Note: the PDK is modified. The flow below ran on IHP SG13G2 with a modified .lib file, in which the cells' delays, pin capacitances and power were randomly rescaled. The results are therefore not those of the original IHP SG13G2. The other PDK files (.lef, .gds, wire RC) are unchanged.

File: src/rtl/link_pkg.sv
// Shared definitions for the 3x3 byte-matrix link (transmit and receive sides).
package link_pkg;

  localparam int N_ELEMS = 9;
  localparam int DATA_W  = 8;
  localparam int IDX_W   = (N_ELEMS > 1) ? $clog2(N_ELEMS) : 1;

  typedef logic [DATA_W-1:0] byte_t;

  typedef enum logic [1:0] {
    S_IDLE,
    S_SEND,
    S_GAP
  } state_e;

endpackage

File: src/rtl/matrix_tx.sv
// Transmit side of the byte-matrix link: captures a whole matrix on i_start and
// streams it row-major, one element per valid/ready beat, with an optional idle gap.
module matrix_tx
  import link_pkg::state_e, link_pkg::S_IDLE, link_pkg::S_SEND, link_pkg::S_GAP;
#(
  parameter int N_ELEMS = link_pkg::N_ELEMS,
  parameter int DATA_W  = link_pkg::DATA_W,
  parameter int GAP     = 0,
  localparam int IDX_W  = (N_ELEMS > 1) ? $clog2(N_ELEMS) : 1
) (
  input  logic                      i_clk,
  input  logic                      i_rst,
  input  logic                      i_start,
  input  logic [N_ELEMS*DATA_W-1:0] i_mat,
  output logic [DATA_W-1:0]         o_data,
  output logic                      o_valid,
  input  logic                      i_ready,
  output logic                      o_busy,
  output logic                      o_done,
  output logic [IDX_W-1:0]          o_idx
);

  localparam int CNT_W = (GAP > 0) ? $clog2(GAP + 1) : 1;
  localparam logic [IDX_W-1:0] LAST_IDX = IDX_W'(N_ELEMS - 1);
  localparam logic [CNT_W-1:0] GAP_LOAD = CNT_W'(GAP);

  typedef logic [DATA_W-1:0] elem_t;

  state_e           state_q, state_d;
  elem_t            shadow_q [N_ELEMS];
  elem_t            shadow_d [N_ELEMS];
  logic [IDX_W-1:0] idx_q, idx_d, idx_inc;
  logic [CNT_W-1:0] cnt_q, cnt_d;
  elem_t            data_q, data_d;
  logic             valid_q, valid_d;
  logic             busy_q, busy_d;
  logic             done_q, done_d;
  logic             handshake, last_elem;

  assign handshake = valid_q & i_ready;
  assign last_elem = (idx_q == LAST_IDX);
  assign idx_inc   = idx_q + IDX_W'(1);

  // NOTE: sequential state is updated only with non-blocking assignments so every
  // flop samples pre-edge values regardless of process ordering.
  always_ff @(posedge i_clk) begin
    if (i_rst) state_q <= S_IDLE;
    else       state_q <= state_d;
  end

  // NOTE: every variable written in a combinational block gets a default first,
  // otherwise an uncovered path infers a latch.
  always_comb begin
    state_d = state_q;
    unique case (state_q)
      S_IDLE: if (i_start) state_d = S_SEND;
      S_SEND: begin
        if (handshake) begin
          if (last_elem)    state_d = S_IDLE;
          else if (GAP > 0) state_d = S_GAP;
        end
      end
      S_GAP:   if (cnt_q == CNT_W'(1)) state_d = S_SEND;
      default: state_d = S_IDLE;
    endcase
  end

  always_comb begin
    shadow_d = shadow_q;
    idx_d    = idx_q;
    cnt_d    = cnt_q;
    data_d   = data_q;
    valid_d  = valid_q;
    busy_d   = busy_q;
    done_d   = 1'b0;
    unique case (state_q)
      S_IDLE: begin
        if (i_start) begin
          for (int k = 0; k < N_ELEMS; k++) shadow_d[k] = i_mat[DATA_W*k +: DATA_W];
          idx_d   = '0;
          data_d  = i_mat[DATA_W-1:0];
          valid_d = 1'b1;
          busy_d  = 1'b1;
        end
      end
      S_SEND: begin
        if (handshake) begin
          if (last_elem) begin
            valid_d = 1'b0;
            busy_d  = 1'b0;
            done_d  = 1'b1;
          end else if (GAP == 0) begin
            idx_d  = idx_inc;
            data_d = shadow_q[idx_inc];
          end else begin
            valid_d = 1'b0;
            cnt_d   = GAP_LOAD;
          end
        end
      end
      S_GAP: begin
        cnt_d = cnt_q - CNT_W'(1);
        // The gap ends on the edge where the counter reads 1, giving exactly GAP idle cycles.
        if (cnt_q == CNT_W'(1)) begin
          idx_d   = idx_inc;
          data_d  = shadow_q[idx_inc];
          valid_d = 1'b1;
        end
      end
      default: ;
    endcase
  end

  // NOTE: the shadow copy is a handful of flops, not a RAM, so it is reset
  // along with the rest of the datapath to keep o_data deterministic.
  always_ff @(posedge i_clk) begin
    if (i_rst) begin
      for (int k = 0; k < N_ELEMS; k++) shadow_q[k] <= '0;
      idx_q   <= '0;
      cnt_q   <= '0;
      data_q  <= '0;
      valid_q <= 1'b0;
      busy_q  <= 1'b0;
      done_q  <= 1'b0;
    end else begin
      shadow_q <= shadow_d;
      idx_q    <= idx_d;
      cnt_q    <= cnt_d;
      data_q   <= data_d;
      valid_q  <= valid_d;
      busy_q   <= busy_d;
      done_q   <= done_d;
    end
  end

  assign o_data  = data_q;
  assign o_valid = valid_q;
  assign o_busy  = busy_q;
  assign o_done  = done_q;
  assign o_idx   = idx_q;

endmodule

File: config.mk
export PLATFORM = ihp-sg13g2
export DESIGN_NAME = matrix_tx
export DESIGN_NICKNAME = d
export VERILOG_FILES = /design/src/rtl/link_pkg.sv /design/src/rtl/matrix_tx.sv
export SDC_FILE = /design/constraint.sdc
export NUM_CORES = 1
export LEC_CHECK = 0
export BUFFER_PORTS_ARGS = -buffer_cell sg13g2_buf_4
export CAP_MARGIN = 20
export CORE_MARGIN = 20
export CORE_UTILIZATION = 45
export CTS_BUF_LIST = sg13g2_buf_16
export DETAILED_ROUTE_END_ITERATION = 8
export LIB_FILES = /design/modified/sg13g2_stdcell_typ_1p20V_25C.lib
export PLACE_DENSITY = 0.74
export SLEW_MARGIN = 20
export SYNTH_ARGS = -nofsm -noshare
export SYNTH_HDL_FRONTEND = slang
export SYNTH_SLANG_ARGS = --single-unit
File: constraint.sdc
create_clock -name i_clk -period 2.27 [get_ports i_clk]
set_clock_uncertainty 0.1 [all_clocks]
set_input_delay 0.1135 -clock i_clk [delete_from_list [all_inputs] [get_ports i_clk]]
set_output_delay 0.1135 -clock i_clk [all_outputs]
set_load 0.1 [all_outputs]
File: ihp-sg13g2_excerpts/config.mk
# From ihp-sg13g2/config.mk (excerpt)
# A value set with ?= is a default, which the design's own settings replace.
export DONT_USE_CELLS += \
sg13g2_lgcp_1 \
sg13g2_sighold \
sg13g2_slgcp_1 \
sg13g2_dfrbp_2
export IO_PLACER_V ?= Metal2
export IO_PLACER_H ?= Metal3
export CORE_MARGIN ?= 17.5
export PLACE_DENSITY ?= 0.65
export MIN_ROUTING_LAYER    ?= Metal2
export MAX_ROUTING_LAYER    ?= Metal5
File: ihp-sg13g2_excerpts/tech.lef
# From ihp-sg13g2/lef/sg13g2_tech.lef (excerpt)
LAYER Metal2
  TYPE ROUTING ;
  DIRECTION VERTICAL ;
  PITCH 0.48 ;
  WIDTH 0.20 ;
END Metal2
LAYER Metal3
  TYPE ROUTING ;
  DIRECTION HORIZONTAL ;
  PITCH 0.42 ;
  WIDTH 0.20 ;
END Metal3
LAYER Metal4
  TYPE ROUTING ;
  DIRECTION VERTICAL ;
  PITCH 0.48 ;
  WIDTH 0.20 ;
END Metal4
LAYER Metal5
  TYPE ROUTING ;
  DIRECTION HORIZONTAL ;
  PITCH 0.42 ;
  WIDTH 0.20 ;
END Metal5
# From ihp-sg13g2/lef/sg13g2_stdcell.lef (excerpt)
SITE CoreSite
  CLASS CORE ;
  SIZE 0.48 BY 3.78 ;
END CoreSite
File: ihp-sg13g2_excerpts/setRC.tcl
# From ihp-sg13g2/setRC.tcl (excerpt)
# kohm/um and pF/um, for estimates until the routed wires are extracted.
set_layer_rc -layer Metal2 -resistance 2.53519E-03 -capacitance 1.69121E-04
set_layer_rc -layer Metal3 -resistance 1.54329E-03 -capacitance 1.82832E-04
set_layer_rc -layer Metal4 -resistance 6.31424E-04 -capacitance 1.66454E-04
set_layer_rc -layer Metal5 -resistance 6.84051E-04 -capacitance 8.57431E-05
set_wire_rc -signal -resistance 2.07259E-03 -capacitance 1.73072E-04
set_wire_rc -clock -resistance 2.48603E-03 -capacitance 1.44812E-04
File: ihp-sg13g2_excerpts/modified/cells.lib
/* Modified .lib (not the original IHP SG13G2 values) */
/* An excerpt, not the whole library; the values are the modified ones that the flow read. It holds,
   for a selection of cell families, the type with the most instances after synthesis (run 1). It
   also covers part of the worst setup path after layout (run 1). Delay tables are given for some
   arcs of that path, cut to the rows and columns near its slews and loads. Further tables are
   examples, with their first few index points only. Other cells, attributes and tables are omitted.
   */
/* /design/modified/sg13g2_stdcell_typ_1p20V_25C.lib (modified) */
library (sg13g2_stdcell_typ_1p20V_25C) {
  delay_model : table_lookup;
  capacitive_load_unit (1,pf);
  leakage_power_unit : "1pW";
  time_unit : "1ns";
  voltage_unit : "1V";
  nom_voltage : 1.2;
  power_lut_template (POWER_7x7ds1) {
    variable_1 : input_transition_time;
    variable_2 : total_output_net_capacitance;
  }
  lu_table_template (TIMING_DELAY_7x7ds1) {
    variable_1 : input_net_transition;
    variable_2 : total_output_net_capacitance;
  }
  power_lut_template (passive_POWER_7x1ds1) {
    variable_1 : input_transition_time;
  }
  cell (sg13g2_a21oi_1) {
    area : 9.072;
    cell_leakage_power : 154.544;
    pin (Y) {
      direction : "output";
      function : "!((A1*A2)+B1)";
      timing () {
        related_pin : "A1";
        timing_sense : negative_unate;
        timing_type : combinational;
        cell_rise (TIMING_DELAY_7x7ds1) {
          index_1 ("0.0186, 0.0966");
          index_2 ("0.001, 0.0234, 0.039");
          values ( \
            "0.0398737, 0.151898, 0.228426", \
            "0.0617506, 0.179488, 0.256376" \
          );
        }
      }
      internal_power () {
        related_pin : "B1";
        rise_power (POWER_7x7ds1) {
          index_1 ("0.0186, 0.0966, 0.174");
          index_2 ("0.001, 0.0234");
          values ( \
            "0.00357174, 0.00428438", \
            "0.00347707, 0.00388802", \
            "0.00372234, 0.0037661" \
          );
        }
      }
    }
    pin (A1) {
      direction : "input";
      capacitance : 0.00295364;
    }
    pin (A2) {
      direction : "input";
      capacitance : 0.0029885;
    }
    pin (B1) {
      direction : "input";
      capacitance : 0.00282072;
    }
  }
  cell (sg13g2_and2_1) {
    area : 9.072;
    cell_leakage_power : 352.282;
    pin (X) {
      direction : "output";
      function : "(A*B)";
      timing () {
        related_pin : "A";
        timing_sense : positive_unate;
        timing_type : combinational;
        cell_rise (TIMING_DELAY_7x7ds1) {
          index_1 ("0.0186, 0.0966");
          index_2 ("0.001, 0.0234");
          values ( \
            "0.0682864, 0.139134", \
            "0.101442, 0.173292" \
          );
        }
      }
    }
    pin (A) {
      direction : "input";
      capacitance : 0.00233916;
    }
    pin (B) {
      direction : "input";
      capacitance : 0.00233323;
    }
  }
  cell (sg13g2_buf_1) {
    area : 7.2576;
    cell_leakage_power : 232.769;
    pin (X) {
      direction : "output";
      function : "A";
      timing () {
        related_pin : "A";
        timing_sense : positive_unate;
        timing_type : combinational;
        cell_rise (TIMING_DELAY_7x7ds1) {
          index_1 ("0.0186, 0.0966, 0.174");
          index_2 ("0.001, 0.0234, 0.039");
          values ( \
            "0.0402577, 0.0934052, 0.128702", \
            "0.0672092, 0.120875, 0.156229", \
            "0.0840683, 0.138331, 0.173618" \
          );
        }
      }
    }
    pin (A) {
      direction : "input";
      capacitance : 0.00169754;
    }
  }
  cell (sg13g2_buf_2) {
    area : 9.072;
    pin (X) {
      direction : "output";
      function : "A";
      timing () {
        related_pin : "A";
        timing_sense : positive_unate;
        timing_type : combinational;
        cell_rise (TIMING_DELAY_7x7ds1) {
          index_1 ("0.0186, 0.0966, 0.174, 0.3294");
          index_2 ("0.001, 0.0468");
          values ( \
            "0.0454153, 0.102224", \
            "0.0757418, 0.133426", \
            "0.0953637, 0.154247", \
            "0.123762, 0.186071" \
          );
        }
      }
    }
    pin (A) {
      direction : "input";
      capacitance : 0.00196444;
    }
  }
  cell (sg13g2_dfrbpq_1) {
    area : 48.9888;
    cell_leakage_power : 1184.4;
    pin (Q) {
      direction : "output";
      function : "IQ";
      timing () {
        related_pin : "CLK";
        timing_sense : non_unate;
        timing_type : rising_edge;
        cell_rise (TIMING_DELAY_7x7ds1) {
          index_1 ("0.0186, 0.0966, 0.174");
          index_2 ("0.001, 0.0234, 0.039");
          values ( \
            "0.12036, 0.170598, 0.203951", \
            "0.14929, 0.199971, 0.233413", \
            "0.169055, 0.219643, 0.253077" \
          );
        }
      }
    }
    pin (CLK) {
      direction : "input";
      capacitance : 0.00285277;
      internal_power () {
        rise_power (passive_POWER_7x1ds1) {
          index_1 ("0.0186, 0.0966, 0.174");
          values ( \
            "0.0185586, 0.0179096, 0.017954" \
          );
        }
      }
    }
    pin (D) {
      direction : "input";
      capacitance : 0.00146221;
    }
    pin (RESET_B) {
      direction : "input";
      capacitance : 0.00523926;
    }
    ff (IQ,IQN) {
      clear : "RESET_B'";
      clocked_on : "CLK";
      next_state : "D";
    }
  }
  cell (sg13g2_dlygate4sd3_1) {
    area : 16.3296;
    pin (X) {
      direction : "output";
      function : "A";
      timing () {
        related_pin : "A";
        timing_sense : positive_unate;
        timing_type : combinational;
        cell_rise (TIMING_DELAY_7x7ds1) {
          index_1 ("0.0186, 0.0966");
          index_2 ("0.001, 0.0234");
          values ( \
            "0.279491, 0.342594", \
            "0.312392, 0.375525" \
          );
        }
      }
    }
    pin (A) {
      direction : "input";
      capacitance : 0.00112631;
    }
  }
  cell (sg13g2_inv_1) {
    area : 5.4432;
    cell_leakage_power : 134.827;
    pin (Y) {
      direction : "output";
      function : "!(A)";
      timing () {
        related_pin : "A";
        timing_sense : negative_unate;
        timing_type : combinational;
        cell_rise (TIMING_DELAY_7x7ds1) {
          index_1 ("0.0186, 0.0966");
          index_2 ("0.001, 0.0234");
          values ( \
            "0.0135727, 0.056032", \
            "0.02629, 0.0840701" \
          );
        }
      }
    }
    pin (A) {
      direction : "input";
      capacitance : 0.00243733;
    }
  }
  cell (sg13g2_mux4_1) {
    area : 38.1024;
    cell_leakage_power : 883.452;
    pin (X) {
      direction : "output";
      function : "(A0*(!S0*!S1))+(A1*(S0*!S1))+(A2*(!S0*S1))+(A3*(S0*S1))";
      timing () {
        related_pin : "A0";
        timing_sense : positive_unate;
        timing_type : combinational;
        cell_rise (TIMING_DELAY_7x7ds1) {
          index_1 ("0.0186, 0.0966");
          index_2 ("0.001, 0.0234");
          values ( \
            "0.0769961, 0.121618", \
            "0.0954498, 0.140147" \
          );
        }
      }
    }
    pin (A0) {
      direction : "input";
      capacitance : 0.00314411;
    }
    pin (A1) {
      direction : "input";
      capacitance : 0.00311851;
    }
    pin (A2) {
      direction : "input";
      capacitance : 0.00314259;
    }
    pin (A3) {
      direction : "input";
      capacitance : 0.00321238;
    }
    pin (S0) {
      direction : "input";
      capacitance : 0.00932112;
    }
    pin (S1) {
      direction : "input";
      capacitance : 0.0056704;
    }
  }
  cell (sg13g2_nand2_1) {
    area : 7.2576;
    cell_leakage_power : 169.803;
    pin (Y) {
      direction : "output";
      function : "!(A*B)";
      timing () {
        related_pin : "B";
        timing_sense : negative_unate;
        timing_type : combinational;
        cell_fall (TIMING_DELAY_7x7ds1) {
          index_1 ("0.0186, 0.0966, 0.174");
          index_2 ("0.001, 0.0234, 0.039");
          values ( \
            "0.0196341, 0.071778, 0.107441", \
            "0.0334289, 0.0924336, 0.128536", \
            "0.0414239, 0.109961, 0.147841" \
          );
        }
      }
      internal_power () {
        related_pin : "B";
        rise_power (POWER_7x7ds1) {
          index_1 ("0.0186, 0.0966, 0.174");
          index_2 ("0.001, 0.0234");
          values ( \
            "0.00214833, 0.00231082", \
            "0.00198032, 0.00216089", \
            "0.00210844, 0.00209298" \
          );
        }
      }
    }
    pin (A) {
      direction : "input";
      capacitance : 0.00242418;
    }
    pin (B) {
      direction : "input";
      capacitance : 0.00250162;
    }
  }
  cell (sg13g2_nor2_1) {
    area : 7.2576;
    cell_leakage_power : 179.944;
    pin (Y) {
      direction : "output";
      function : "!(A+B)";
    }
    pin (A) {
      direction : "input";
      capacitance : 0.00301027;
    }
    pin (B) {
      direction : "input";
      capacitance : 0.00288987;
    }
  }
  cell (sg13g2_nor2b_1) {
    area : 9.072;
    pin (Y) {
      direction : "output";
      function : "!(A+!B_N)";
      timing () {
        related_pin : "B_N";
        timing_sense : positive_unate;
        timing_type : combinational;
        cell_rise (TIMING_DELAY_7x7ds1) {
          index_1 ("0.0186, 0.0966");
          index_2 ("0.001, 0.0234, 0.039, 0.0648");
          values ( \
            "0.0589503, 0.166623, 0.240255, 0.361917", \
            "0.0864518, 0.194328, 0.268186, 0.389971" \
          );
        }
      }
    }
    pin (A) {
      direction : "input";
      capacitance : 0.00289425;
    }
    pin (B_N) {
      direction : "input";
      capacitance : 0.00224327;
    }
  }
  cell (sg13g2_o21ai_1) {
    area : 9.072;
    cell_leakage_power : 176.03;
    pin (Y) {
      direction : "output";
      function : "!((A1+A2)*B1)";
      timing () {
        related_pin : "A1";
        timing_sense : negative_unate;
        timing_type : combinational;
        cell_rise (TIMING_DELAY_7x7ds1) {
          index_1 ("0.0186, 0.0966, 0.174");
          index_2 ("0.001, 0.0234");
          values ( \
            "0.0494627, 0.165484", \
            "0.0705577, 0.189464", \
            "0.0842742, 0.209986" \
          );
        }
      }
    }
    pin (A1) {
      direction : "input";
      capacitance : 0.00357384;
    }
    pin (A2) {
      direction : "input";
      capacitance : 0.00354104;
    }
    pin (B1) {
      direction : "input";
      capacitance : 0.00340221;
    }
  }
  cell (sg13g2_or2_1) {
    area : 9.072;
    cell_leakage_power : 189.577;
    pin (X) {
      direction : "output";
      function : "(A+B)";
      timing () {
        related_pin : "A";
        timing_sense : positive_unate;
        timing_type : combinational;
        cell_rise (TIMING_DELAY_7x7ds1) {
          index_1 ("0.0186, 0.0966");
          index_2 ("0.001, 0.0234, 0.039");
          values ( \
            "0.030438, 0.0660641, 0.089518", \
            "0.0505064, 0.0864151, 0.109898" \
          );
        }
      }
    }
    pin (A) {
      direction : "input";
      capacitance : 0.00224656;
    }
    pin (B) {
      direction : "input";
      capacitance : 0.00209038;
    }
  }
  cell (sg13g2_tiehi) {
    area : 7.2576;
    cell_leakage_power : 82.4539;
    pin (L_HI) {
      direction : "output";
      function : "1";
    }
  }
  cell (sg13g2_xnor2_1) {
    area : 14.5152;
    cell_leakage_power : 483.022;
    pin (Y) {
      direction : "output";
      function : "!(A^B)";
      timing () {
        related_pin : "A";
        timing_sense : non_unate;
        timing_type : combinational;
        cell_rise (TIMING_DELAY_7x7ds1) {
          index_1 ("0.0186, 0.0966");
          index_2 ("0.001, 0.0234");
          values ( \
            "0.0337256, 0.115577", \
            "0.0508014, 0.135521" \
          );
        }
      }
    }
    pin (A) {
      direction : "input";
      capacitance : 0.00562179;
    }
    pin (B) {
      direction : "input";
      capacitance : 0.00508831;
    }
  }
}
Results with the modified .lib:
Cells and area after synthesis (run 1), for the excerpt's cell types --
Instances and area:
- nand2_1 | count 156, total area 1132.2 um^2
- dfrbpq_1 | count 86, total area 4213.0 um^2
- a21oi_1 | count 75, total area 680.4 um^2
- buf_1 | count 20, total area 145.2 um^2
- o21ai_1 | count 17, total area 154.2 um^2
- mux4_1 | count 16, total area 609.6 um^2
- buf_2 | count 14, total area 127.0 um^2
- inv_1 | count 9, total area 49.0 um^2
- nor2_1 | count 4, total area 29.0 um^2
- and2_1 | count 2, total area 18.1 um^2
- xnor2_1 | count 1, total area 14.5 um^2
- nor2b_1 | count 1, total area 9.1 um^2
- or2_1 | count 1, total area 9.1 um^2
- tiehi | count 1, total area 7.3 um^2
- types not in the excerpt (16) | count 47, total area 642.0 um^2
- total | count 450, total area 7839.7 um^2

Slew, load and delay along the final worst setup path (run 1) --
With extracted wires. A load is pins plus wire; the timer also models wire resistance, so a delay can differ from the table's value at that load.
Launch: path type input port to flip-flop, arrival at the input port 0.1135 ns
Arcs:
- dlygate4sd3_1 | pins A to X, edges rise to rise, input wire delay 0.0000 ns, input transition 0.0000 ns, fanout 1, output load 0.0043 pF, cell delay 0.2810 ns, output arrival 0.3945 ns
- buf_4 | pins A to X, edges rise to rise, input wire delay 0.0000 ns, input transition 0.0317 ns, fanout 4, output load 0.0152 pF, cell delay 0.0724 ns, output arrival 0.4670 ns
- nor2b_1 | pins B_N to Y, edges rise to rise, input wire delay 0.0001 ns, input transition 0.0262 ns, fanout 7, output load 0.0309 pF, cell delay 0.2041 ns, output arrival 0.6712 ns
- buf_2 | pins A to X, edges rise to rise, input wire delay 0.0005 ns, input transition 0.2178 ns, fanout 8, output load 0.0331 pF, cell delay 0.1450 ns, output arrival 0.8168 ns
- buf_2 | pins A to X, edges rise to rise, input wire delay 0.0004 ns, input transition 0.0654 ns, fanout 7, output load 0.0294 pF, cell delay 0.0988 ns, output arrival 0.9160 ns
- buf_1 | pins A to X, edges rise to rise, input wire delay 0.0006 ns, input transition 0.0567 ns, fanout 7, output load 0.0266 pF, cell delay 0.1139 ns, output arrival 1.0305 ns
- nand2_1 | pins B to Y, edges rise to fall, input wire delay 0.0002 ns, input transition 0.0928 ns, fanout 1, output load 0.0044 pF, cell delay 0.0415 ns, output arrival 1.0722 ns
- a21oi_1 | pins A1 to Y, edges fall to rise, input wire delay 0.0000 ns, input transition 0.0243 ns, fanout 1, output load 0.0046 pF, cell delay 0.0593 ns, output arrival 1.1316 ns
- dlygate4sd3_1 | pins A to X, edges rise to rise, input wire delay 0.0000 ns, input transition 0.0556 ns, fanout 1, output load 0.0057 pF, cell delay 0.3082 ns, output arrival 1.4398 ns
End of the path: arrival time 1.4399 ns, required time 2.2279 ns, slack 0.7879 ns

Results with the modified .lib:
==> results of run 1 <==
==> Yosys cell counts, types with 3 or more instances <==
cell	n
sg13g2_nor2_1	4
sg13g2_buf_4	3
sg13g2_inv_1	9
sg13g2_nand2_1	156
sg13g2_o21ai_1	17
sg13g2_nand3_1	10
sg13g2_a22oi_1	9
sg13g2_buf_2	14
sg13g2_buf_1	20
sg13g2_mux4_1	16
sg13g2_dfrbpq_1	86
sg13g2_nand2b_1	4
sg13g2_mux2_1	8
sg13g2_a21oi_1	75
==> final timing paths <==
kind / startpoint / endpoint / slack (ps)
max: i_start / shadow_q[27] / 790
min: i_mat[10] / shadow_q[58] / 8
max reg2reg: o_valid / shadow_q[27] / 950
min reg2reg: shadow_q[24] / shadow_q[24] / 120
==> layer usage <==
metal | global-route usage [%] | vias up | part of all wire (%)
Metal4 | 0.296 | 0 | 3.8
Metal1 | - | 2063 | -
Metal3 | 12.2 | 95 | 40
Metal5 | 0 | - | 0
Metal2 | 22.6 | 1781 | 56
==> state kept, by name, summed over array words and instances, names as in the netlist <==
name      flops
o_data        8
o_idx         4
o_valid       1
shadow_q     72
o_done        1
==> tightest hold or removal path: stages <==
cell and delay, ps:
sg13g2_buf_4 50, sg13g2_nand2_1 20, sg13g2_a21oi_1 40
==> logic make-up (layout without fill, tap and decap cells) <==
group,count (synthesis),in the layout
simple gates,184,184
compound gates,103,103
flops,86,86
buf+inv,49,239
mux,25,25
xor+xnor,2,2
other cells,1,86
==> area by class of cell <==
class                      instances  area share (%)
timing repair buffer             203            23.5
sequential                        86            36.3
inverter                           9           0.422
clock buffer                      17            6.65
clock inverter                    10           0.469
multi-input combinational        314            27.3
tie                               86            5.38
==> cell usage in the layout (no fill, tap or decap), drive strengths merged, types with 4 or more instances in the layout <==
master | synthesis | final
nand2b | 4 | 4
nor2 | 6 | 6
mux4 | 16 | 16
dlygate4sd3 | 0 | 66
buf | 40 | 154
tiehi | 1 | 86
nand3 | 10 | 10
nand2 | 156 | 156
a22oi | 9 | 9
inv | 9 | 19
dfrbpq | 86 | 86
a21oi | 76 | 76
o21ai | 17 | 17
mux2 | 9 | 9
==> power by group through the flow <==
stage / registers (mW) / clock network (mW) / logic, mW
final: 3.66 / 1.77 / 0.482
after floorplan: 3.71 / 0 / 0.192
after CTS: 3.66 / 1.79 / 0.470
after global placement: 3.68 / 0 / 0.383
after detailed placement: 3.68 / 0 / 0.388
after global routing: 3.66 / 1.84 / 0.515
==> metrics.json, run 1 <==
{
  "critPathArrivalTime": {"value": 1440, "unit": "ps"},
  "grt_util_all_layers": {"value": 8.47, "unit": "%"},
  "worst_skew_pair_later_pin_latency": {"value": 150, "unit": "ps"},
  "final_util": {"value": 68.6, "unit": "%"},
  "cts_inserted_buffers": {"value": 17},
  "hold_violations_final": {"value": 0},
  "synth-seq-area-share": {"value": 53.7, "unit": "%"},
  "wire_per_inst": {"value": 25.0, "unit": "microns"},
  "num_rows": {"value": 34},
  "dp_cells": {"value": 632},
  "p_seq_share": {"value": 61.9, "unit": "%"},
  "vias_in_the_first_global_route": {"value": 4191},
  "placeableCoreArea": {"value": 16900, "unit": "sq um"},
  "setup_viol": {"value": 0},
  "worst_path_dominant_cell_family": {"value": "buffers and inverters"},
  "synth-compound-area-share": {"value": 12.2, "unit": "%"},
  "status": {"value": "finished with violations"},
  "fin_total_pwr": {"value": 5.91, "unit": "mW"},
  "mappedNetlistArea": {"value": 7840, "unit": "sq um"},
  "hold-path-cell-count": {"value": 3},
  "post_route_cells_drive_above_1_share": {"value": 15.9, "unit": "%"},
  "num-fill-cells": {"value": 765},
  "placement.io_buffers": {"value": 90},
  "share_clk_of_total_power": {"value": 29.9, "unit": "%"},
  "gpl.final_weighted_congestion": {"value": 0.509},
  "antenna_found_initial": {"value": 0},
  "grt_remaining_overflow": {"value": 0},
  "power.share.switching": {"value": 11.7, "unit": "%"},
  "power-per-cell-area": {"value": 509, "unit": "nW/um^2"},
  "num_antenna_cells": {"value": 0},
  "cts.root.buffer_cell": {"value": "sg13g2_buf_16"},
  "vdd_drop_max": {"value": 6.09, "unit": "mV"},
  "postSynthCellCount": {"value": 450},
  "cts_repair_resize_count": {"value": 0},
  "largest_family_of_logic_cells_by_synthesized_area": {"value": "simple AND/OR/NAND/NOR gates"},
  "critical_path_capture_point_type": {"value": "flop"},
  "comb_pwr_share": {"value": 8.2, "unit": "%"},
  "path_cells": {"value": "dlygate4sd3_1 > buf_4 > nor2b_1 > buf_2 > buf_2 > buf_1 > nand2_1 > a21oi_1 > dlygate4sd3_1"},
  "tritoncts_num_sinks": {"value": 86},
  "critical_path.slowest_cell": {"value": "sg13g2_dlygate4sd3_1"},
  "worst_hold_path_type": {"value": "input pin to flop"},
  "worst_r2r_path_depth": {"value": 7},
  "synth_top_cell_by_area": {"value": "sg13g2_dfrbpq_1"},
  "layout.cell_area.non_filler": {"value": 11600, "unit": "sq um"},
  "tns": {"value": 0, "unit": "ps"},
  "drv_cap": {"value": 0},
  "drt_wl_total": {"value": 18100, "unit": "microns"},
  "dieWidth": {"value": 172, "unit": "microns"},
  "drc_violations_left": {"value": 0},
  "drt-initial-drc-count": {"value": 165},
  "critical_path_buf_inv_count": {"value": 6},
  "synth_mux_area_share": {"value": 9.88, "unit": "%"},
  "routedLengthmetal2": {"value": 10200, "unit": "microns"},
  "synth_cell_types": {"value": 30},
  "area_delta_synth_final": {"value": 48.0, "unit": "%"},
  "timing.critical_path.slowest_cell_delay": {"value": 310, "unit": "ps"},
  "clk_path_buf_depth": {"value": 2},
  "failed_checks": {"value": "fanout limit"},
  "finalMaxSlewViolations": {"value": 0},
  "netSwitchingPower": {"value": 0.689, "unit": "mW"},
  "simple_gate_area_share_of_the_yosys_netlist": {"value": 17.8, "unit": "%"},
  "h-tree-depth": {"value": 4},
  "max_clock_freq": {"value": 675, "unit": "MHz"},
  "multi_input_comb_area": {"value": 3160, "unit": "sq um"},
  "die_area": {"value": 29600, "unit": "sq um"},
  "detailedPlace.worstSlack": {"value": 1010, "unit": "ps"},
  "yosysTopAreaCellShare": {"value": 53.7, "unit": "%"},
  "synth.ff_latch_count": {"value": 86},
  "final_layout_net_count": {"value": 793},
  "tightestPinTransition": {"value": 353, "unit": "ps"},
  "yosys_warnings": {"value": 1},
  "slew_headroom": {"value": 85.9, "unit": "%"},
  "worstSetupPathDepth": {"value": 9},
  "drt_pass1_iterations": {"value": 4},
  "p_int": {"value": 5.22, "unit": "mW"},
  "start_util": {"value": 46.4, "unit": "%"},
  "layout.area.seq": {"value": 4210, "unit": "sq um"},
  "slack_of_the_critical_path": {"value": 788, "unit": "ps"},
  "timing.final.crit_share": {"value": 65.3, "unit": "%"},
  "startpoint_type": {"value": "input pin"},
  "detailedPlacementHpwl": {"value": 13400, "unit": "microns"},
  "ioPinCount": {"value": 91},
  "metal4_wirelength": {"value": 693, "unit": "microns"},
  "wl_metal3": {"value": 7230, "unit": "microns"},
  "avgViaCountPerCell": {"value": 5.43},
  "postRouteAntennaNets": {"value": 0},
  "grt_first_pass_wirelength": {"value": 27800, "unit": "microns"},
  "critPathKind": {"value": "input pin to flop"},
  "synth.top_cells.by_area": {"value": "sg13g2_dfrbpq_1 54%, sg13g2_nand2_1 14%, sg13g2_a21oi_1 8.7%"},
  "tritoncts_clock_tree": {"value": "built"},
  "period_minus_slack": {"value": 1480, "unit": "ps"},
  "critPathRequiredTime": {"value": 2230, "unit": "ps"},
  "postCtsSetupBuffers": {"value": 0},
  "parity_gate_share_of_the_synthesized_area_counting_xor_and_xnor_cells": {"value": 0.370, "unit": "%"},
  "pins_over_their_fanout_limit": {"value": 1},
  "post_dp_cell_area": {"value": 9700, "unit": "sq um"},
  "leakage": {"value": 721, "unit": "nW"},
  "finalNonFillerCells": {"value": 725},
  "ys_dominant_reg_cell": {"value": "sg13g2_dfrbpq_1"},
  "grt_max_degree": {"value": 17},
  "synth_area_per_cell": {"value": 17.4, "unit": "sq um"},
  "worstPathMaxFanout": {"value": 8},
  "die_h": {"value": 172, "unit": "microns"},
  "grt_setup_unrepaired": {"value": "no"},
  "tapCellCount": {"value": 0},
  "holdBufCountCts": {"value": 63},
  "worst_setup_hold_path_clk_slew": {"value": 20, "unit": "ps"},
  "dr_total_vias": {"value": 3939},
  "timing.hold.ws": {"value": 8.31, "unit": "ps"}
}
(Power assumes the default switching activity.)
==> inputs of run 2 (changes only) <==
- PLACE_DENSITY: 0.74 -> 0.77
- clock period: 2.27 -> 1.2 ns (I/O delays scaled with it)
Results with the modified .lib:
==> metrics.json, run 2 (synthesized netlist as in run 1, its figures left out) <==
{
  "tightestPinTransition": {"value": 287, "unit": "ps", "change": "was 353 ps"},
  "die_h": {"value": 172, "unit": "microns", "change": "unchanged"},
  "cp-startpoint": {"value": "i_start", "change": "unchanged"},
  "timing.critical_path.slowest_cell_delay": {"value": 280, "unit": "ps", "change": "was 310 ps"},
  "num_rows": {"value": 34, "change": "unchanged"},
  "placement.io_buffers": {"value": 90, "change": "unchanged"},
  "netSwitchingPower": {"value": 1.34, "unit": "mW", "change": "was 0.689 mW"},
  "timing.final.crit_share": {"value": 90.7, "unit": "%"},
  "post_dp_cell_area": {"value": 9750, "unit": "sq um", "change": "was 9700 sq um"},
  "cts.root.buffer_cell": {"value": "sg13g2_buf_16", "change": "unchanged"},
  "wire_per_inst": {"value": 26.5, "unit": "microns", "change": "was 25.0 microns"},
  "drc_violations_left": {"value": 0, "change": "unchanged"},
  "vias_in_the_first_global_route": {"value": 4140, "change": "was 4191"},
  "start_util": {"value": 46.4, "unit": "%", "change": "unchanged"},
  "grt_remaining_overflow": {"value": 0, "change": "unchanged"},
  "final_util": {"value": 69.8, "unit": "%", "change": "was 68.6%"},
  "setup_viol": {"value": 0, "change": "unchanged"},
  "worstPathMaxFanout": {"value": 8, "change": "unchanged"},
  "critPathRequiredTime": {"value": 1150, "unit": "ps", "change": "was 2230 ps"},
  "ioPinCount": {"value": 91, "change": "unchanged"},
  "final_layout_net_count": {"value": 808, "change": "was 793"},
  "worst_hold_path_type": {"value": "input pin to flop", "change": "unchanged"},
  "gpl.final_weighted_congestion": {"value": 0.512, "change": "was 0.509"},
  "p_int": {"value": 9.90, "unit": "mW", "change": "was 5.22 mW"},
  "postCtsSetupBuffers": {"value": 0, "change": "unchanged"},
  "timing.hold.ws": {"value": 26.1, "unit": "ps", "change": "was 8.31 ps"},
  "pins_over_their_fanout_limit": {"value": 1, "change": "unchanged"},
  "dieWidth": {"value": 172, "unit": "microns", "change": "unchanged"},
  "status": {"value": "finished with violations", "change": "unchanged"},
  "number_of_flip_flops_under_the_largest_register_name": {"value": 72, "change": "unchanged"},
  "critPathKind": {"value": "input pin to flop", "change": "unchanged"},
  "path_cells": {"value": "dlygate4sd3_1 > buf_4 > nor2b_1 > buf_1 > buf_1 > buf_1 > nand2_1 > a21oi_1", "change": "was dlygate4sd3_1 > buf_4 > nor2b_1 > buf_2 > buf_2 > buf_1 > nand2_1 > a21oi_1 > dlygate4sd3_1"},
  "critPathArrivalTime": {"value": 1030, "unit": "ps", "change": "was 1440 ps"},
  "grt_setup_unrepaired": {"value": "no", "change": "unchanged"},
  "tapCellCount": {"value": 0, "change": "unchanged"},
  "layout.area.seq": {"value": 4210, "unit": "sq um", "change": "unchanged"},
  "hold_violations_final": {"value": 0, "change": "unchanged"},
  "most_common_library_cell_in_the_layout_ignoring_fill_and_taps": {"value": "sg13g2_nand2_1", "change": "unchanged"},
  "worst_hold_startpoint": {"value": "i_ready", "change": "was i_mat[10]"},
  "dr_total_vias": {"value": 4174, "change": "was 3939"},
  "worst_setup_hold_path_clk_slew": {"value": 20, "unit": "ps", "change": "about the same"},
  "slew_headroom": {"value": 88.5, "unit": "%", "change": "was 85.9%"},
  "placeableCoreArea": {"value": 16900, "unit": "sq um", "change": "unchanged"},
  "multi_input_comb_area": {"value": 3160, "unit": "sq um", "change": "unchanged"},
  "share_clk_of_total_power": {"value": 30.0, "unit": "%", "change": "was 29.9%"},
  "period_minus_slack": {"value": 1090, "unit": "ps"},
  "clk_path_buf_depth": {"value": 2, "change": "unchanged"},
  "p_seq_share": {"value": 61.7, "unit": "%", "change": "was 61.9%"},
  "failed_checks": {"value": "fanout limit", "change": "unchanged"},
  "tritoncts_num_sinks": {"value": 86, "change": "unchanged"},
  "drt_pass1_iterations": {"value": 5, "change": "was 4"},
  "detailedPlacementHpwl": {"value": 13800, "unit": "microns", "change": "was 13400 microns"},
  "num_antenna_cells": {"value": 0, "change": "unchanged"},
  "drt_wl_total": {"value": 19600, "unit": "microns", "change": "was 18100 microns"},
  "cts_repair_resize_count": {"value": 0, "change": "unchanged"},
  "die_area": {"value": 29600, "unit": "sq um", "change": "unchanged"},
  "crit-reg2reg-launch": {"value": "o_idx[1]", "change": "was o_valid"},
  "power-per-cell-area": {"value": 953, "unit": "nW/um^2", "change": "was 509 nW/um^2"},
  "tritoncts_clock_tree": {"value": "built", "change": "unchanged"},
  "tns": {"value": 0, "unit": "ps", "change": "unchanged"},
  "max_clock_freq": {"value": 919, "unit": "MHz"},
  "avgViaCountPerCell": {"value": 5.64, "change": "was 5.43"},
  "critical_path_capture_point_type": {"value": "flop", "change": "unchanged"},
  "commonest_non_fill_non_tap_cells_in_the_layout": {"value": "156 x sg13g2_nand2_1, 90 x sg13g2_buf_4, 86 x sg13g2_dfrbpq_1, 86 x sg13g2_tiehi", "change": "was 156 x sg13g2_nand2_1, 90 x sg13g2_buf_4, 86 x sg13g2_dfrbpq_1, 86 x sg13g2_tiehi, 75 x sg13g2_a21oi_1"},
  "power.share.switching": {"value": 12.0, "unit": "%", "change": "was 11.7%"},
  "grt_util_all_layers": {"value": 9.21, "unit": "%", "change": "was 8.47%"},
  "startpoint_type": {"value": "input pin", "change": "unchanged"},
  "grt_max_degree": {"value": 17, "change": "unchanged"},
  "grt_first_pass_wirelength": {"value": 29800, "unit": "microns", "change": "was 27800 microns"},
  "critical_path.slowest_cell": {"value": "sg13g2_dlygate4sd3_1", "change": "unchanged"},
  "largest-register": {"value": "shadow_q", "change": "unchanged"},
  "vdd_drop_max": {"value": 16.6, "unit": "mV", "change": "was 6.09 mV"},
  "comb_pwr_share": {"value": 8.3, "unit": "%", "change": "was 8.2%"},
  "num-fill-cells": {"value": 720, "change": "was 765"},
  "antenna_found_initial": {"value": 0, "change": "unchanged"},
  "path_common_cell": {"value": "sg13g2_buf_1"},
  "finalMaxSlewViolations": {"value": 0, "change": "unchanged"},
  "layout.cell_area.non_filler": {"value": 11800, "unit": "sq um", "change": "was 11600 sq um"},
  "drt-initial-drc-count": {"value": 317, "change": "was 165"},
  "post_route_cells_drive_above_1_share": {"value": 16.1, "unit": "%", "change": "was 15.9%"},
  "area_delta_synth_final": {"value": 50.5, "unit": "%", "change": "was 48.0%"},
  "drv_cap": {"value": 0, "change": "unchanged"},
  "leakage": {"value": 721, "unit": "nW", "change": "about the same"},
  "worst_skew_pair_later_pin_latency": {"value": 150, "unit": "ps", "change": "about the same"},
  "h-tree-depth": {"value": 4, "change": "unchanged"},
  "postRouteAntennaNets": {"value": 0, "change": "unchanged"},
  "cts_inserted_buffers": {"value": 17, "change": "unchanged"}
}
run 2: cell count changes in the layout (fill, tap and decap cells not counted):
cell / delta
sg13g2_buf_1: +2
sg13g2_buf_2: +4
sg13g2_dlygate4sd3_1: +9
run 2: worst paths after layout:
check,to,slack [ps],depth (start not counted)
setup reg to reg,o_idx[1],130,6
hold reg to reg,shadow_q[0],120,2
hold / removal,o_idx[2],30,4
setup / recovery,shadow_q[26],110,8
run 2: metal layers:
metal   track usage (%)  wire, microns  vias to the layer above
Metal1                -              -                     2085
Metal4            0.374           1450                        0
Metal5                0              0                        -
Metal2             25.9          10700                     1878
Metal3             12.2           7460                      211
run 2: per-stage QoR:
| stage | power (mW) | worst slack [ps] | cells |
|---|---|---|---|
| floorplan | 7.39 | 79.3 | 535 |
| global placement | 7.68 | 256 | 638 |
| detailed placement | 7.70 | 218 | 638 |
| CTS | 11.2 | 129 | 740 |
| global route | 11.4 | 53.0 | 740 |
| finish | 11.2 | 112 | 740 |
run 2: repair_timing:
action,4_1_cts,5_1_grt
endpoints found under the hold margin,80,0
setup endpoints to repair,0,0
hold buffers,75,0
run 2: power by group through the flow:
stage	Combinational [mW]	Sequential, mW	Clock, mW
3_5_place_dp	0.735	6.96	0
3_3_place_gp	0.720	6.96	0
4_1_cts	0.915	6.93	3.38
6_report	0.938	6.93	3.37
2_1_floorplan	0.364	7.02	0
5_1_grt	1.00	6.94	3.50
run 2: worst max-delay path, delay by kind of cell:
family | cells | cell delay, ps
AOI/OAI and AO/OA | 1 | 70
buffers and inverters | 5 | 750
and+or+nand+nor | 2 | 140
run 2: final cells by class:
| cell class | instances | share of cell area, % |
|---|---|---|
| clock buffer | 17 | 6.53 |
| sequential | 86 | 35.7 |
| tie | 86 | 5.29 |
| timing repair buffer | 218 | 24.8 |
| multi-input combinational | 314 | 26.8 |
| inverter | 9 | 0.415 |
| clock inverter | 10 | 0.461 |
==> inputs of run 3 (changes only) <==
- CORE_UTILIZATION: 45 -> 50
- PLACE_DENSITY: 0.77 -> 0.83
Results with the modified .lib:
==> metrics.json, run 3 (synthesized netlist as in run 1, its figures left out) <==
{
  "tapCellCount": {"value": 0, "change": "unchanged"},
  "final_util": {"value": 78.1, "unit": "%", "change": "was 69.8%"},
  "vias_in_the_first_global_route": {"value": 4409, "change": "was 4140"},
  "leakage": {"value": 568, "unit": "nW", "change": "was 721 nW"},
  "drv_cap": {"value": 0, "change": "unchanged"},
  "tightestPinTransition": {"value": 303, "unit": "ps", "change": "was 287 ps"},
  "worst_path_dominant_cell_family": {"value": "buffers and inverters", "change": "unchanged"},
  "num_antenna_cells": {"value": 0, "change": "unchanged"},
  "clk_path_buf_depth": {"value": 2, "change": "unchanged"},
  "critPathKind": {"value": "input pin to flop", "change": "unchanged"},
  "grt_first_pass_wirelength": {"value": 31200, "unit": "microns", "change": "was 29800 microns"},
  "placeableCoreArea": {"value": 15100, "unit": "sq um", "change": "was 16900 sq um"},
  "slew_headroom": {"value": 87.9, "unit": "%", "change": "was 88.5%"},
  "detailedPlace.worstSlack": {"value": 201, "unit": "ps", "change": "was 218 ps"},
  "drt_wl_total": {"value": 20600, "unit": "microns", "change": "was 19600 microns"},
  "tns": {"value": 0, "unit": "ps", "change": "unchanged"},
  "multi_input_comb_area": {"value": 3160, "unit": "sq um", "change": "unchanged"},
  "most_common_library_cell_in_the_layout_ignoring_fill_and_taps": {"value": "sg13g2_nand2_1", "change": "unchanged"},
  "placement.io_buffers": {"value": 90, "change": "unchanged"},
  "final_layout_net_count": {"value": 807, "change": "was 808"},
  "wire_per_inst": {"value": 27.9, "unit": "microns", "change": "was 26.5 microns"},
  "timing.final.crit_share": {"value": 96.2, "unit": "%", "change": "was 90.7%"},
  "routedLengthmetal2": {"value": 11100, "unit": "microns", "change": "was 10700 microns"},
  "tritoncts_clock_tree": {"value": "built", "change": "unchanged"},
  "startpoint_type": {"value": "input pin", "change": "unchanged"},
  "die_h": {"value": 165, "unit": "microns", "change": "was 172 microns"},
  "num-fill-cells": {"value": 555, "change": "was 720"},
  "metal4_wirelength": {"value": 1640, "unit": "microns", "change": "was 1450 microns"},
  "hold_violations_final": {"value": 0, "change": "unchanged"},
  "period_minus_slack": {"value": 1150, "unit": "ps", "change": "was 1090 ps"},
  "dieWidth": {"value": 165, "unit": "microns", "change": "was 172 microns"},
  "h-tree-depth": {"value": 4, "change": "unchanged"},
  "drc_violations_left": {"value": 0, "change": "unchanged"},
  "tritoncts_num_sinks": {"value": 86, "change": "unchanged"},
  "drt_pass1_iterations": {"value": 4, "change": "was 5"},
  "critPathRequiredTime": {"value": 1150, "unit": "ps", "change": "about the same"},
  "finalMaxSlewViolations": {"value": 0, "change": "unchanged"},
  "path_cells": {"value": "dlygate4sd3_1 > buf_4 > nor2b_1 > buf_1 > buf_2 > buf_1 > nand2_1 > a21oi_1", "change": "was dlygate4sd3_1 > buf_4 > nor2b_1 > buf_1 > buf_1 > buf_1 > nand2_1 > a21oi_1"},
  "timing.critical_path.slowest_cell_delay": {"value": 280, "unit": "ps", "change": "about the same"},
  "worst_hold_path_type": {"value": "input pin to flop", "change": "unchanged"},
  "area_delta_synth_final": {"value": 50.4, "unit": "%", "change": "was 50.5%"},
  "postCtsSetupBuffers": {"value": 0, "change": "unchanged"},
  "critical_path_capture_point_type": {"value": "flop", "change": "unchanged"},
  "power-per-cell-area": {"value": 958, "unit": "nW/um^2", "change": "was 953 nW/um^2"},
  "setup_viol": {"value": 0, "change": "unchanged"},
  "avgViaCountPerCell": {"value": 5.75, "change": "was 5.64"},
  "worstPathMaxFanout": {"value": 7, "change": "was 8"},
  "cts_inserted_buffers": {"value": 17, "change": "unchanged"},
  "largest-register": {"value": "shadow_q", "change": "unchanged"},
  "commonest_non_fill_non_tap_cells_in_the_layout": {"value": "156 x sg13g2_nand2_1, 90 x sg13g2_buf_4, 86 x sg13g2_dfrbpq_1, 86 x sg13g2_tiehi", "change": "unchanged"},
  "post_route_cells_drive_above_1_share": {"value": 16.0, "unit": "%", "change": "was 16.1%"},
  "antenna_found_initial": {"value": 0, "change": "unchanged"},
  "detailedPlacementHpwl": {"value": 13400, "unit": "microns", "change": "was 13800 microns"},
  "die_area": {"value": 27300, "unit": "sq um", "change": "was 29600 sq um"},
  "slack_of_the_critical_path": {"value": 45.7, "unit": "ps", "change": "was 112 ps"},
  "grt_max_degree": {"value": 17, "change": "unchanged"},
  "grt_remaining_overflow": {"value": 0, "change": "unchanged"},
  "drt-initial-drc-count": {"value": 219, "change": "was 317"},
  "max_clock_freq": {"value": 866, "unit": "MHz", "change": "was 919 MHz"},
  "wl_metal3": {"value": 7910, "unit": "microns", "change": "was 7460 microns"},
  "cts.root.buffer_cell": {"value": "sg13g2_buf_16", "change": "unchanged"},
  "vdd_drop_max": {"value": 22.7, "unit": "mV", "change": "was 16.6 mV"},
  "dr_total_vias": {"value": 4251, "change": "was 4174"},
  "critPathArrivalTime": {"value": 1100, "unit": "ps", "change": "was 1030 ps"},
  "critical_path.slowest_cell": {"value": "sg13g2_dlygate4sd3_1", "change": "unchanged"},
  "start_util": {"value": 51.9, "unit": "%", "change": "was 46.4%"},
  "gpl.final_weighted_congestion": {"value": 0.504, "change": "was 0.512"},
  "critical_path_buf_inv_count": {"value": 5, "change": "unchanged"},
  "status": {"value": "finished with violations", "change": "unchanged"},
  "num_rows": {"value": 32, "change": "was 34"},
  "number_of_flip_flops_under_the_largest_register_name": {"value": 72, "change": "unchanged"},
  "path_common_cell": {"value": "sg13g2_buf_1", "change": "unchanged"},
  "pins_over_their_fanout_limit": {"value": 1, "change": "unchanged"},
  "grt_util_all_layers": {"value": 10.5, "unit": "%", "change": "was 9.21%"},
  "grt_setup_unrepaired": {"value": "no", "change": "unchanged"},
  "failed_checks": {"value": "fanout limit", "change": "unchanged"},
  "worst_skew_pair_later_pin_latency": {"value": 150, "unit": "ps", "change": "about the same"},
  "postRouteAntennaNets": {"value": 0, "change": "unchanged"},
  "worst_setup_hold_path_clk_slew": {"value": 20, "unit": "ps", "change": "about the same"},
  "layout.area.seq": {"value": 4210, "unit": "sq um", "change": "unchanged"},
  "ioPinCount": {"value": 91, "change": "unchanged"}
}
## run 3: metal layers
metal | part of all wire (%) | track usage (%) | vias up
Metal4 | 8.0 | 0.993 | 0
Metal1 | - | - | 2077
Metal2 | 54 | 28.8 | 1997
Metal5 | 0 | 0 | -
Metal3 | 38 | 14.0 | 177
## run 3: repair_timing
| action | 4_1_cts | 5_1_grt |
|---|---|---|
| endpoints found under the hold margin | 79 | 0 |
| setup endpoints to repair | 0 | 7 |
| hold buffers | 75 | 0 |
| resized for setup | 0 | 3 |
## run 3: worst paths after layout
path,start,to,slack [ps],depth (start not counted)
worst max-delay path,i_start,shadow_q[60],50,8
worst min-delay path,i_ready,o_idx[2],30,4
worst max register to register,o_idx[1],o_idx[1],80,6
worst min register to register,shadow_q[13],shadow_q[13],120,2
## run 3: stage by stage
step	total power, mW	std cells	area (sq um)	hold WS (ps)
floorplan	7.39	535	8460	36.0
global placement	7.67	637	9740	84.5
detailed placement	7.69	637	9740	85.9
CTS	11.2	739	11800	21.7
global route	11.5	739	11800	23.7
finish	11.3	739	11800	30.3
## run 3: layout make-up
cell class | count | area share [%]
tie cells | 86 | 5.29
flip-flops and latches | 86 | 35.7
clock inverters | 10 | 0.462
clock buffers | 17 | 6.54
inverters | 9 | 0.415
repair buffers | 217 | 24.7
multi-input cells | 314 | 26.8
## run 3: where the power goes
part           switching [mW]  internal [mW]
Clock                   0.892           2.51
Combinational           0.434          0.528
Sequential             0.0646           6.86
Total                    1.39           9.90
## run 3: worst min-delay path, stage by stage
cell and delay, ps:
sg13g2_buf_4 60, sg13g2_nand2_1 50, sg13g2_nand3_1 30, sg13g2_a21oi_1 50
